## config.mk

```make
export PLATFORM = asap7
export DESIGN_NAME = sha_digest_uart_tx
export DESIGN_NICKNAME = d
export VERILOG_FILES = /design/src/rtl/sha_digest_uart_tx.sv
export SDC_FILE = /design/constraint.sdc
export NUM_CORES = 1
export LEC_CHECK = 0
export BUFFER_PORTS_ARGS = -buffer_cell BUFx2_ASAP7_75t_R
export CAP_MARGIN = 20
export CELL_PAD_IN_SITES_DETAIL_PLACEMENT = 1
export CELL_PAD_IN_SITES_GLOBAL_PLACEMENT = 1
export CORE_MARGIN = 1
export CORE_UTILIZATION = 31
export CORNER = BC
export CTS_CLUSTER_DIAMETER = 15
export CTS_CLUSTER_SIZE = 10
export DETAILED_ROUTE_END_ITERATION = 8
export PLACE_DENSITY_LB_ADDON = 0.15
export REMOVE_ABC_BUFFERS = 1
export SETUP_SLACK_MARGIN = 20.0
export SYNTH_ARGS = -nofsm -noshare
export SYNTH_HDL_FRONTEND = slang
export SYNTH_SLANG_ARGS = --single-unit
```

## constraint.sdc

```tcl
# times in ps, capacitances in fF
create_clock -name clk -period 270 [get_ports clk]
set_input_delay 27 -clock clk [delete_from_list [all_inputs] [get_ports clk]]
set_output_delay 27 -clock clk [all_outputs]
set_load 5 [all_outputs]
```

## src/rtl/sha_digest_uart_tx.sv

```systemverilog
// ---------------------------------------------------------------------------
// sha_digest_uart_tx
//
// Takes a 256-bit SHA-256 digest and streams it out of an 8N1 UART as
// 64 lowercase ASCII hex characters, most significant nibble first,
// optionally followed by CR LF. A digest is accepted in one cycle and
// latched, so the source may change i_digest freely once it has been taken.
//
// Parameters
//   CLKS_PER_BIT  clock cycles per UART bit (2..65535)
//   SEND_CRLF     1 appends 0x0D 0x0A after the hex digits, 0 omits them
//
// Ports
//   clk             single clock, rising-edge active
//   rst             synchronous active-high reset
//   i_digest_valid  a digest is offered
//   i_digest        digest, bit 255 is the MSB of the first byte
//   o_digest_ready  block will take a digest this cycle (IDLE only)
//   o_uart_tx       registered serial line, idle high
//   o_busy          a frame is being transmitted
//   o_done          one-cycle pulse right after the last stop bit
// ---------------------------------------------------------------------------
module sha_digest_uart_tx #(
  parameter int unsigned CLKS_PER_BIT = 434,
  parameter int unsigned SEND_CRLF    = 1
) (
  input  logic         clk,
  input  logic         rst,
  input  logic         i_digest_valid,
  input  logic [255:0] i_digest,
  output logic         o_digest_ready,
  output logic         o_uart_tx,
  output logic         o_busy,
  output logic         o_done
);

  localparam int unsigned NUM_CHARS = (SEND_CRLF != 0) ? 66 : 64;
  localparam logic [15:0] BAUD_LAST = 16'(CLKS_PER_BIT - 1);
  localparam logic [6:0]  CHAR_LAST = 7'(NUM_CHARS - 1);
  localparam logic [6:0]  CR_INDEX  = 7'd64;
  localparam logic [6:0]  LF_INDEX  = 7'd65;

  typedef enum logic [1:0] {
    IDLE,
    START,
    DATA,
    STOP
  } state_t;

  state_t        state;
  state_t        state_next;

  logic [255:0]  digest_reg;
  logic [15:0]   baud_cnt;
  logic [2:0]    bit_idx;
  logic [6:0]    char_idx;
  logic          tx_reg;
  logic          done_reg;

  logic          accept;
  logic          bit_end;
  logic          last_char;
  logic [3:0]    nibble;
  logic [7:0]    cur_char;

  // Ready is gated by rst directly so that a digest offered while reset is
  // asserted is never taken, and so ready rises as soon as rst drops.
  assign o_digest_ready = (state == IDLE) && !rst;
  assign accept         = i_digest_valid && o_digest_ready;
  assign bit_end        = (baud_cnt == BAUD_LAST);
  assign last_char      = (char_idx == CHAR_LAST);

  assign o_busy    = (state != IDLE);
  assign o_uart_tx = tx_reg;
  assign o_done    = done_reg;

  // The digest register shifts left one nibble per finished character, so
  // the character being sent always comes from the top four bits. The two
  // trailing indices (64, 65) are the CR LF terminator when enabled.
  always_comb begin
    nibble   = digest_reg[255:252];
    cur_char = (nibble < 4'd10) ? (8'h30 + {4'h0, nibble})
                                : (8'h57 + {4'h0, nibble});
    if (char_idx == CR_INDEX) begin
      cur_char = 8'h0D;
    end else if (char_idx == LF_INDEX) begin
      cur_char = 8'h0A;
    end
  end

  // State register of the transmit FSM.
  always_ff @(posedge clk) begin
    if (rst) begin
      state <= IDLE;
    end else begin
      state <= state_next;
    end
  end

  // Next-state logic. Every bit period ends when the baud counter reaches
  // its last count; the FSM only moves on those boundaries.
  always_comb begin
    state_next = state;
    case (state)
      IDLE: begin
        if (accept) begin
          state_next = START;
        end
      end
      START: begin
        if (bit_end) begin
          state_next = DATA;
        end
      end
      DATA: begin
        if (bit_end && (bit_idx == 3'd7)) begin
          state_next = STOP;
        end
      end
      STOP: begin
        if (bit_end) begin
          state_next = last_char ? IDLE : START;
        end
      end
      default: state_next = IDLE;
    endcase
  end

  // Counters, serial line and done pulse. The line is registered, so the
  // value for each new bit is loaded on the same edge the FSM enters that
  // bit; this makes the start bit appear the cycle after acceptance and
  // leaves no gap between a stop bit and the next start bit.
  always_ff @(posedge clk) begin
    if (rst) begin
      baud_cnt <= '0;
      bit_idx  <= '0;
      char_idx <= '0;
      tx_reg   <= 1'b1;
      done_reg <= 1'b0;
    end else begin
      done_reg <= 1'b0;
      case (state)
        IDLE: begin
          baud_cnt <= '0;
          bit_idx  <= '0;
          char_idx <= '0;
          tx_reg   <= accept ? 1'b0 : 1'b1;
        end
        START: begin
          if (bit_end) begin
            baud_cnt <= '0;
            bit_idx  <= '0;
            tx_reg   <= cur_char[0];
          end else begin
            baud_cnt <= baud_cnt + 16'd1;
          end
        end
        DATA: begin
          if (bit_end) begin
            baud_cnt <= '0;
            if (bit_idx == 3'd7) begin
              tx_reg <= 1'b1;
            end else begin
              bit_idx <= bit_idx + 3'd1;
              tx_reg  <= cur_char[bit_idx + 3'd1];
            end
          end else begin
            baud_cnt <= baud_cnt + 16'd1;
          end
        end
        STOP: begin
          if (bit_end) begin
            baud_cnt <= '0;
            if (last_char) begin
              char_idx <= '0;
              tx_reg   <= 1'b1;
              done_reg <= 1'b1;
            end else begin
              char_idx <= char_idx + 7'd1;
              tx_reg   <= 1'b0;
            end
          end else begin
            baud_cnt <= baud_cnt + 16'd1;
          end
        end
        default: begin
          baud_cnt <= '0;
          tx_reg   <= 1'b1;
        end
      endcase
    end
  end

  // Digest holding register. It has no reset: its contents only matter
  // after an acceptance, which always reloads it.
  always_ff @(posedge clk) begin
    if (accept) begin
      digest_reg <= i_digest;
    end else if ((state == STOP) && bit_end && !last_char) begin
      digest_reg <= digest_reg << 4;
    end
  end

endmodule

```

==> results by group, run 1 <==
Clocking
  • CTS tree: done
  • CTS buffer count: 34
  • H-tree depth: 2
  • Clock tree buffer depth: 3
  • Clock Tree Root: BUFx8
  • Worst skew pair latency: 68 ps
  • CTS clk-pin slew, worst paths: 9 ps
  • CTS Sinks: 286

Cells and area
  • Final core occ: 0.422
  • Area delta synth->final: 34.2%
  • Design area: 257 um2
  • Ratio of cells with drive above 1 in the final layout: 0.543
  • Number of nets in the layout: 2298
  • Max reg flops: 256
  • Commonest cells after routing, fill and taps aside: 710 x BUFx2, 286 x DFFHQNx1, 270 x NAND2x1, 260 x AOI21x1, 255 x OA211x2
  • # diodes: 0
  • Most common cell after layout, fill and taps aside: BUFx2

Setup path
  • Capture point of the worst reg-to-reg path: digest_reg[108]
  • Slowest stage delay, CP: 49 ps
  • Critical Path RT: 322 ps
  • Reg-to-reg startpoint: state[1]
  • Crit path cell chain: AND2x4, AND3x4, BUFx6f, BUFx10, OA211x2, AOI21x1
  • Critical Path Fanout Max: 65
  • CP max-delay cell: OA211x2
  • Crit-path leading delay family: compound AO/OA/AOI/OAI gates
  • Reg2reg path depth: 6
  • CP Capture Type: flip-flop
  • Critical Path AT: 302 ps
  • Instance count on the critical path: 6
  • Buffer and inverter count on the worst path: 2
  • Worst R2R Setup Slack: 20 ps
  • Startpoint types: flip-flop
  • Worst setup path class: reg -> reg

Die
  • Die X: 26.8 um
  • Site Rows: 91
  • Total Die Area: 720 um2
  • Starting Density: 0.314
  • Number of top-level pins: 263
  • Die Y: 26.8 um
  • Core Footprint: 609 um2

STA
  • Max-slew headroom: 0.572
  • WHS: 2.63 ps
  • Final Max Slew Viols: 0
  • Worst Tran Pin Value: 137 ps
  • Hold Vio Cnt, Final: 0
  • F_max: 4.00 GHz
  • Setup Skew: 6.53 ps
  • RSZ-0062 raised after global routing: true
  • Final period utilization: 0.926
  • Final setup fails: 0
  • Final Critical Period: 250 ps
  • Setup WS post-layout: 20.0 ps

Placed design
  • RePlAce Congestion: 0.553
  • Dpl ws: 14.8 ps
  • Area of placed instances: 213 um2
  • Port buffer count: 262
  • Detail Placement HPWL: 3.11 mm

Global route
  • Remaining Overflow, GRT: 0
  • First-pass GRT wire length: 7.34 mm
  • Tot GR Track Use: 0.0766
  • Vias in the first global route: 14900
  • Pin count of the biggest net entering global routing: 66

Min path
  • Hold Startpoint: i_digest[9]
  • Tightest Hold Check Type: in -> reg
  • Hold path depth: 5
  • Destination of the worst hold path: digest_reg[9]

Synthesis
  • Synth warn: 1
  • Post-synthesis sequential area ratio: 0.436
  • Top FF cell, synth: DFFHQNx1
  • Synth Area per Inst: 0.143 um2
  • Post-Syn Area: 191 um2
  • Distinct cells, synth: 34
  • Cells after Synth: 1342
  • Async set-reset flop share out of synthesis: 0
  • #FFs+latches synth: 286

Pwr
  • Combinational power share: 0.208
  • LEAKAGE: 167 nW
  • Psw: 1.73 mW
  • Final Power: 6.25 mW
  • Worst vdd ir: 5.95 mV
  • Clock power frac: 0.282
  • PwrDens: 24300 nW/um2
  • Sequential share of power: 0.511
  • Switching share of total power: 0.277
  • Pint: 4.52 mW

Drt
  • Drt total wl: 4.75 mm
  • Vias per cell: 6.85
  • DRC Markers: 0
  • Vias: 15200
  • Antenna viol nets, final: 0
  • First-pass iteration count of the detailed router: 4
  • Initial DRC count: 463
  • Routed length per instance: 2.14 um

Run status
  • Outcome: completed

Job
  • Max_cap viols: 0
[kinds of logic after synthesis]
group	count (synthesis)	synth area share
xor gates and xnor gates	6	0.00503
buffers and inverters	146	0.0599
DFF	286	0.436
AOI/OAI and AO/OA	550	0.333
and+or+nand+nor	354	0.166
[stage by stage]
stage / instances / setup TNS (ps)
global placement: 1733 / 0
global route: 2222 / 0
CTS: 2129 / 0
floorplan: 1224 / -1382050
finish: 2222 / 0
detailed placement: 1733 / 0
[worst reg2reg max path: cells and delay by family, from the launching register on]
kind,cells,stage delay [ps]
AOI/OAI and AO/OA,2,100
and+or+nand+nor,2,47
buffers and inverters,2,44
DFF,1,43
[timing repair]
action,CTS,global route
gates cloned,0,0
setup endpoints to repair,53,35
endpoints found under the hold margin,267,81
pin swaps,1,1
setup buffers,3,1
hold buffers,356,92
resized for setup,0,5
[power groups by stage]
stage               clock [mW]  combinational (mW)  sequential (mW)
floorplan                    0                1.79             3.33
global placement             0                1.14             3.23
detailed placement           0                1.15             3.23
CTS                       1.79                1.27             3.19
global route              1.85                1.37             3.23
finish                    1.76                1.30             3.19
[cells in the mapped netlist, types with 2 or more instances]
cell | count | share of area
XOR2x2 | 3 | 0.0025
OA21x2 | 7 | 0.0037
OAI21x1 | 3 | 0.0018
OA211x2 | 255 | 0.16
BUFx2 | 95 | 0.036
BUFx3 | 3 | 0.0014
OR4x1 | 5 | 0.0027
AND2x2 | 12 | 0.0055
AND4x1 | 6 | 0.0032
BUFx6f | 19 | 0.014
OR3x1 | 15 | 0.0069
XNOR2x2 | 3 | 0.0025
AO32x1 | 5 | 0.0030
AO21x1 | 15 | 0.0069
AOI21x1 | 260 | 0.16
INVx1 | 27 | 0.0062
NAND2x1 | 270 | 0.12
NOR2x1 | 8 | 0.0037
DFFHQNx1 | 286 | 0.44
AND4x2 | 2 | 0.0012
AND5x1 | 5 | 0.0030
OR5x1 | 4 | 0.0024
AND3x1 | 18 | 0.0082
OR2x2 | 5 | 0.0023
NAND3x1 | 2 | 0.0017
[metal layers]
metal  wire [um]  track usage
M6             0            0
M3          2250        0.150
M5           249       0.0276
M7             0            0
M2          2000        0.176
M4           248       0.0212
[worst max-delay path by stage]
stage | from | end | slack (ps)
after detailed placement | baud_cnt[12] | digest_reg[122] | 15
after global routing | baud_cnt[12] | digest_reg[124] | 19
after CTS | state[1] | digest_reg[118] | 30
after floorplan | state[1] | digest_reg[0] | -5559
final | state[1] | digest_reg[108] | 20
after global placement | baud_cnt[12] | digest_reg[134] | 19
[area by class of cell]
type	count	area, um2
flip-flops and latches	286	83.4
multi-input cells	910	96.6
fillers	3742	352
repair buffers	779	59.4
well taps	182	5.31
clock inverters	2	0.219
inverters	28	1.24
clock buffers	35	10.5
No activity file was read; power rests on OpenSTA's default activity.
==> inputs of run 2 (changes only) <==
--- a/config.mk
+++ b/config.mk
@@ -16,8 +16,10 @@
 export CTS_CLUSTER_SIZE = 10
 export DETAILED_ROUTE_END_ITERATION = 8
 export PLACE_DENSITY_LB_ADDON = 0.15
+export RECOVER_POWER = 25
 export REMOVE_ABC_BUFFERS = 1
 export SETUP_SLACK_MARGIN = 20.0
+export SLEW_MARGIN = 20
 export SYNTH_ARGS = -nofsm -noshare
 export SYNTH_HDL_FRONTEND = slang
 export SYNTH_SLANG_ARGS = --single-unit
==> results by group, run 2 (synthesized netlist as in run 1, its figures left out) <==
Die
  • Die Y: 26.8 um (unchanged)
  • Total Die Area: 720 um2 (unchanged)
  • Site Rows: 91 (unchanged)
  • Number of top-level pins: 263 (unchanged)
  • Core Footprint: 609 um2 (unchanged)
  • Starting Density: 0.314 (unchanged)
  • Die X: 26.8 um (unchanged)

STA
  • Worst Tran Pin Value: 141 ps (was 137 ps)
  • Final Critical Period: 259 ps (was 250 ps)
  • F_max: 3.86 GHz (was 4.00 GHz)
  • Final setup fails: 0 (unchanged)
  • WHS: 2.61 ps (was 2.63 ps)
  • Max-slew headroom: 0.560 (was 0.572)
  • Final period utilization: 0.959 (was 0.926)
  • RSZ-0062 raised after global routing: true (unchanged)
  • Hold Vio Cnt, Final: 0 (unchanged)
  • Setup Skew: 6.56 ps (was 6.53 ps)
  • Final Max Slew Viols: 0 (unchanged)

Clocking
  • CTS clk-pin slew, worst paths: 9 ps (about the same)
  • CTS buffer count: 34 (unchanged)
  • CTS tree: done (unchanged)
  • H-tree depth: 2 (unchanged)
  • Worst skew pair latency: 68 ps (about the same)
  • Clock tree buffer depth: 3 (unchanged)
  • CTS Sinks: 286 (unchanged)
  • Clock Tree Root: BUFx8 (unchanged)

Min path
  • Hold path depth: 5 (unchanged)
  • Tightest Hold Check Type: in -> reg (unchanged)

Setup path
  • Reg2reg path depth: 7 (was 6)
  • Critical Path Fanout Max: 65 (unchanged)
  • CP Capture Type: flip-flop (unchanged)
  • Critical Path AT: 311 ps (was 302 ps)
  • Critical Path RT: 322 ps (about the same)
  • Worst setup path class: reg -> reg (unchanged)
  • Startpoint types: flip-flop (unchanged)

Global route
  • M3 usage: 0.150 (unchanged)
  • M4 Track Usage GR: 0.0212 (unchanged)
  • Tot GR Track Use: 0.0766 (unchanged)
  • Pin count of the biggest net entering global routing: 66 (unchanged)
  • M2 Use GR: 0.176 (unchanged)
  • Remaining Overflow, GRT: 0 (unchanged)
  • First-pass GRT wire length: 7.34 mm (unchanged)
  • Vias in the first global route: 14900 (unchanged)
  • GR peak layer: M2 (unchanged)

Pwr
  • Worst vdd ir: 5.95 mV (about the same)
  • Final Power: 6.24 mW (was 6.25 mW)
  • PwrDens: 24400 nW/um2 (was 24300 nW/um2)
  • Switching share of total power: 0.277 (about the same)
  • Sequential share of power: 0.511 (about the same)
  • Combinational power share: 0.207 (was 0.208)
  • Clock power frac: 0.282 (about the same)
  • Pint: 4.51 mW (was 4.52 mW)
  • Psw: 1.73 mW (about the same)
  • LEAKAGE: 167 nW (about the same)

Placed design
  • Port buffer count: 262 (unchanged)
  • Detail Placement HPWL: 3.11 mm (unchanged)
  • Area of placed instances: 213 um2 (unchanged)
  • Inst Count DP: 1733 (unchanged)
  • RePlAce Congestion: 0.553 (unchanged)

Cells and area
  • Final core occ: 0.421 (was 0.422)
  • Layout Cells excl Fill: 2222 (unchanged)
  • Commonest cells after routing, fill and taps aside: 717 x BUFx2, 286 x DFFHQNx1, 270 x NAND2x1, 260 x AOI21x1, 255 x OA211x2 (was 710 x BUFx2, 286 x DFFHQNx1, 270 x NAND2x1, 260 x AOI21x1, 255 x OA211x2)
  • Ratio of cells with drive above 1 in the final layout: 0.542 (was 0.543)
  • Area delta synth->final: 34.0% (was 34.2%)
  • Design area: 256 um2 (was 257 um2)
  • Number of nets in the layout: 2298 (unchanged)
  • # diodes: 0 (unchanged)
  • Max reg flops: 256 (unchanged)
  • Most common cell after layout, fill and taps aside: BUFx2 (unchanged)

Drt
  • DRC Markers: 0 (unchanged)
  • First-pass iteration count of the detailed router: 4 (unchanged)
  • WL M4: 259 um (was 248 um)
  • Vias per cell: 6.83 (was 6.85)
  • Drt total wl: 4.75 mm (about the same)
  • Vias: 15200 (about the same)
  • Initial DRC count: 484 (was 463)
  • WL M2: 1.99 mm (was 2.00 mm)
  • Routed length per instance: 2.14 um (about the same)
  • Routed length on M3: 2.25 mm (about the same)
  • Antenna viol nets, final: 0 (unchanged)

Job
  • Max_cap viols: 0 (unchanged)

Run status
  • Outcome: completed (unchanged)
[run 2: cell types whose count changed in the layout (fill, tap and decap cells not counted)]
cell	before	now
BUFx6f	24	23
AO21x1	15	16
AND2x4	1	0
AND3x1	17	18
BUFx2	710	717
AO21x2	1	0
AND3x4	1	0
AND2x2	11	12
BUFx3	42	36
[run 2: layout make-up]
| class | count | area [um2] |
|---|---|---|
| inverters | 28 | 1.24 |
| multi-input cells | 910 | 96.4 |
| flip-flops and latches | 286 | 83.4 |
| fillers | 3745 | 353 |
| clock buffers | 35 | 10.5 |
| repair buffers | 779 | 59.3 |
| clock inverters | 2 | 0.219 |
| well taps | 182 | 5.31 |
[run 2: power by group through the flow]
stage / clock network, mW / logic [mW] / registers, mW
2_1_floorplan: 0 / 1.79 / 3.33
3_3_place_gp: 0 / 1.14 / 3.23
3_5_place_dp: 0 / 1.15 / 3.23
4_1_cts: 1.79 / 1.27 / 3.19
5_1_grt: 1.85 / 1.37 / 3.23
6_report: 1.76 / 1.29 / 3.19
[run 2: final timing paths]
kind / startpoint / to / slack (ps)
max: state[1] / digest_reg[132] / 11
min: i_digest[9] / digest_reg[9] / 3
max reg2reg: state[1] / digest_reg[132] / 11
min reg2reg: digest_reg[56] / digest_reg[56] / 35
[run 2: routing by layer]
metal | vias to the layer above | part of all wire
M7 | - | 0
M6 | 0 | 0
M5 | 0 | 0.053
M4 | 214 | 0.055
M3 | 552 | 0.47
M2 | 8236 | 0.42
M1 | 6184 | -
[run 2: per-stage QoR]
| stage | TNS, ps | setup slack (ps) |
|---|---|---|
| finish | 0 | 11.2 |
| global route | 0 | 12.0 |
| CTS | 0 | 29.7 |
| detailed placement | 0 | 14.8 |
| global placement | 0 | 18.6 |
| floorplan | -1382050 | -5559 |
[run 2: timing repair]
action                                  4_1_cts  5_1_grt
endpoints found under the setup margin       53       35
resized for setup                             0        5
setup buffers                                 3        1
endpoints found under the hold margin       267       81
pin swaps                                     1        1
hold buffers                                356       92
[run 2: worst max-delay path, cell delays in order, from the launching register on]
cell and delay (ps):
DFFHQNx1 42, AND2x2 26, AND3x1 26, BUFx6f 21, BUFx10 24, NAND2x1 14
OA211x2 34, AOI21x1 10
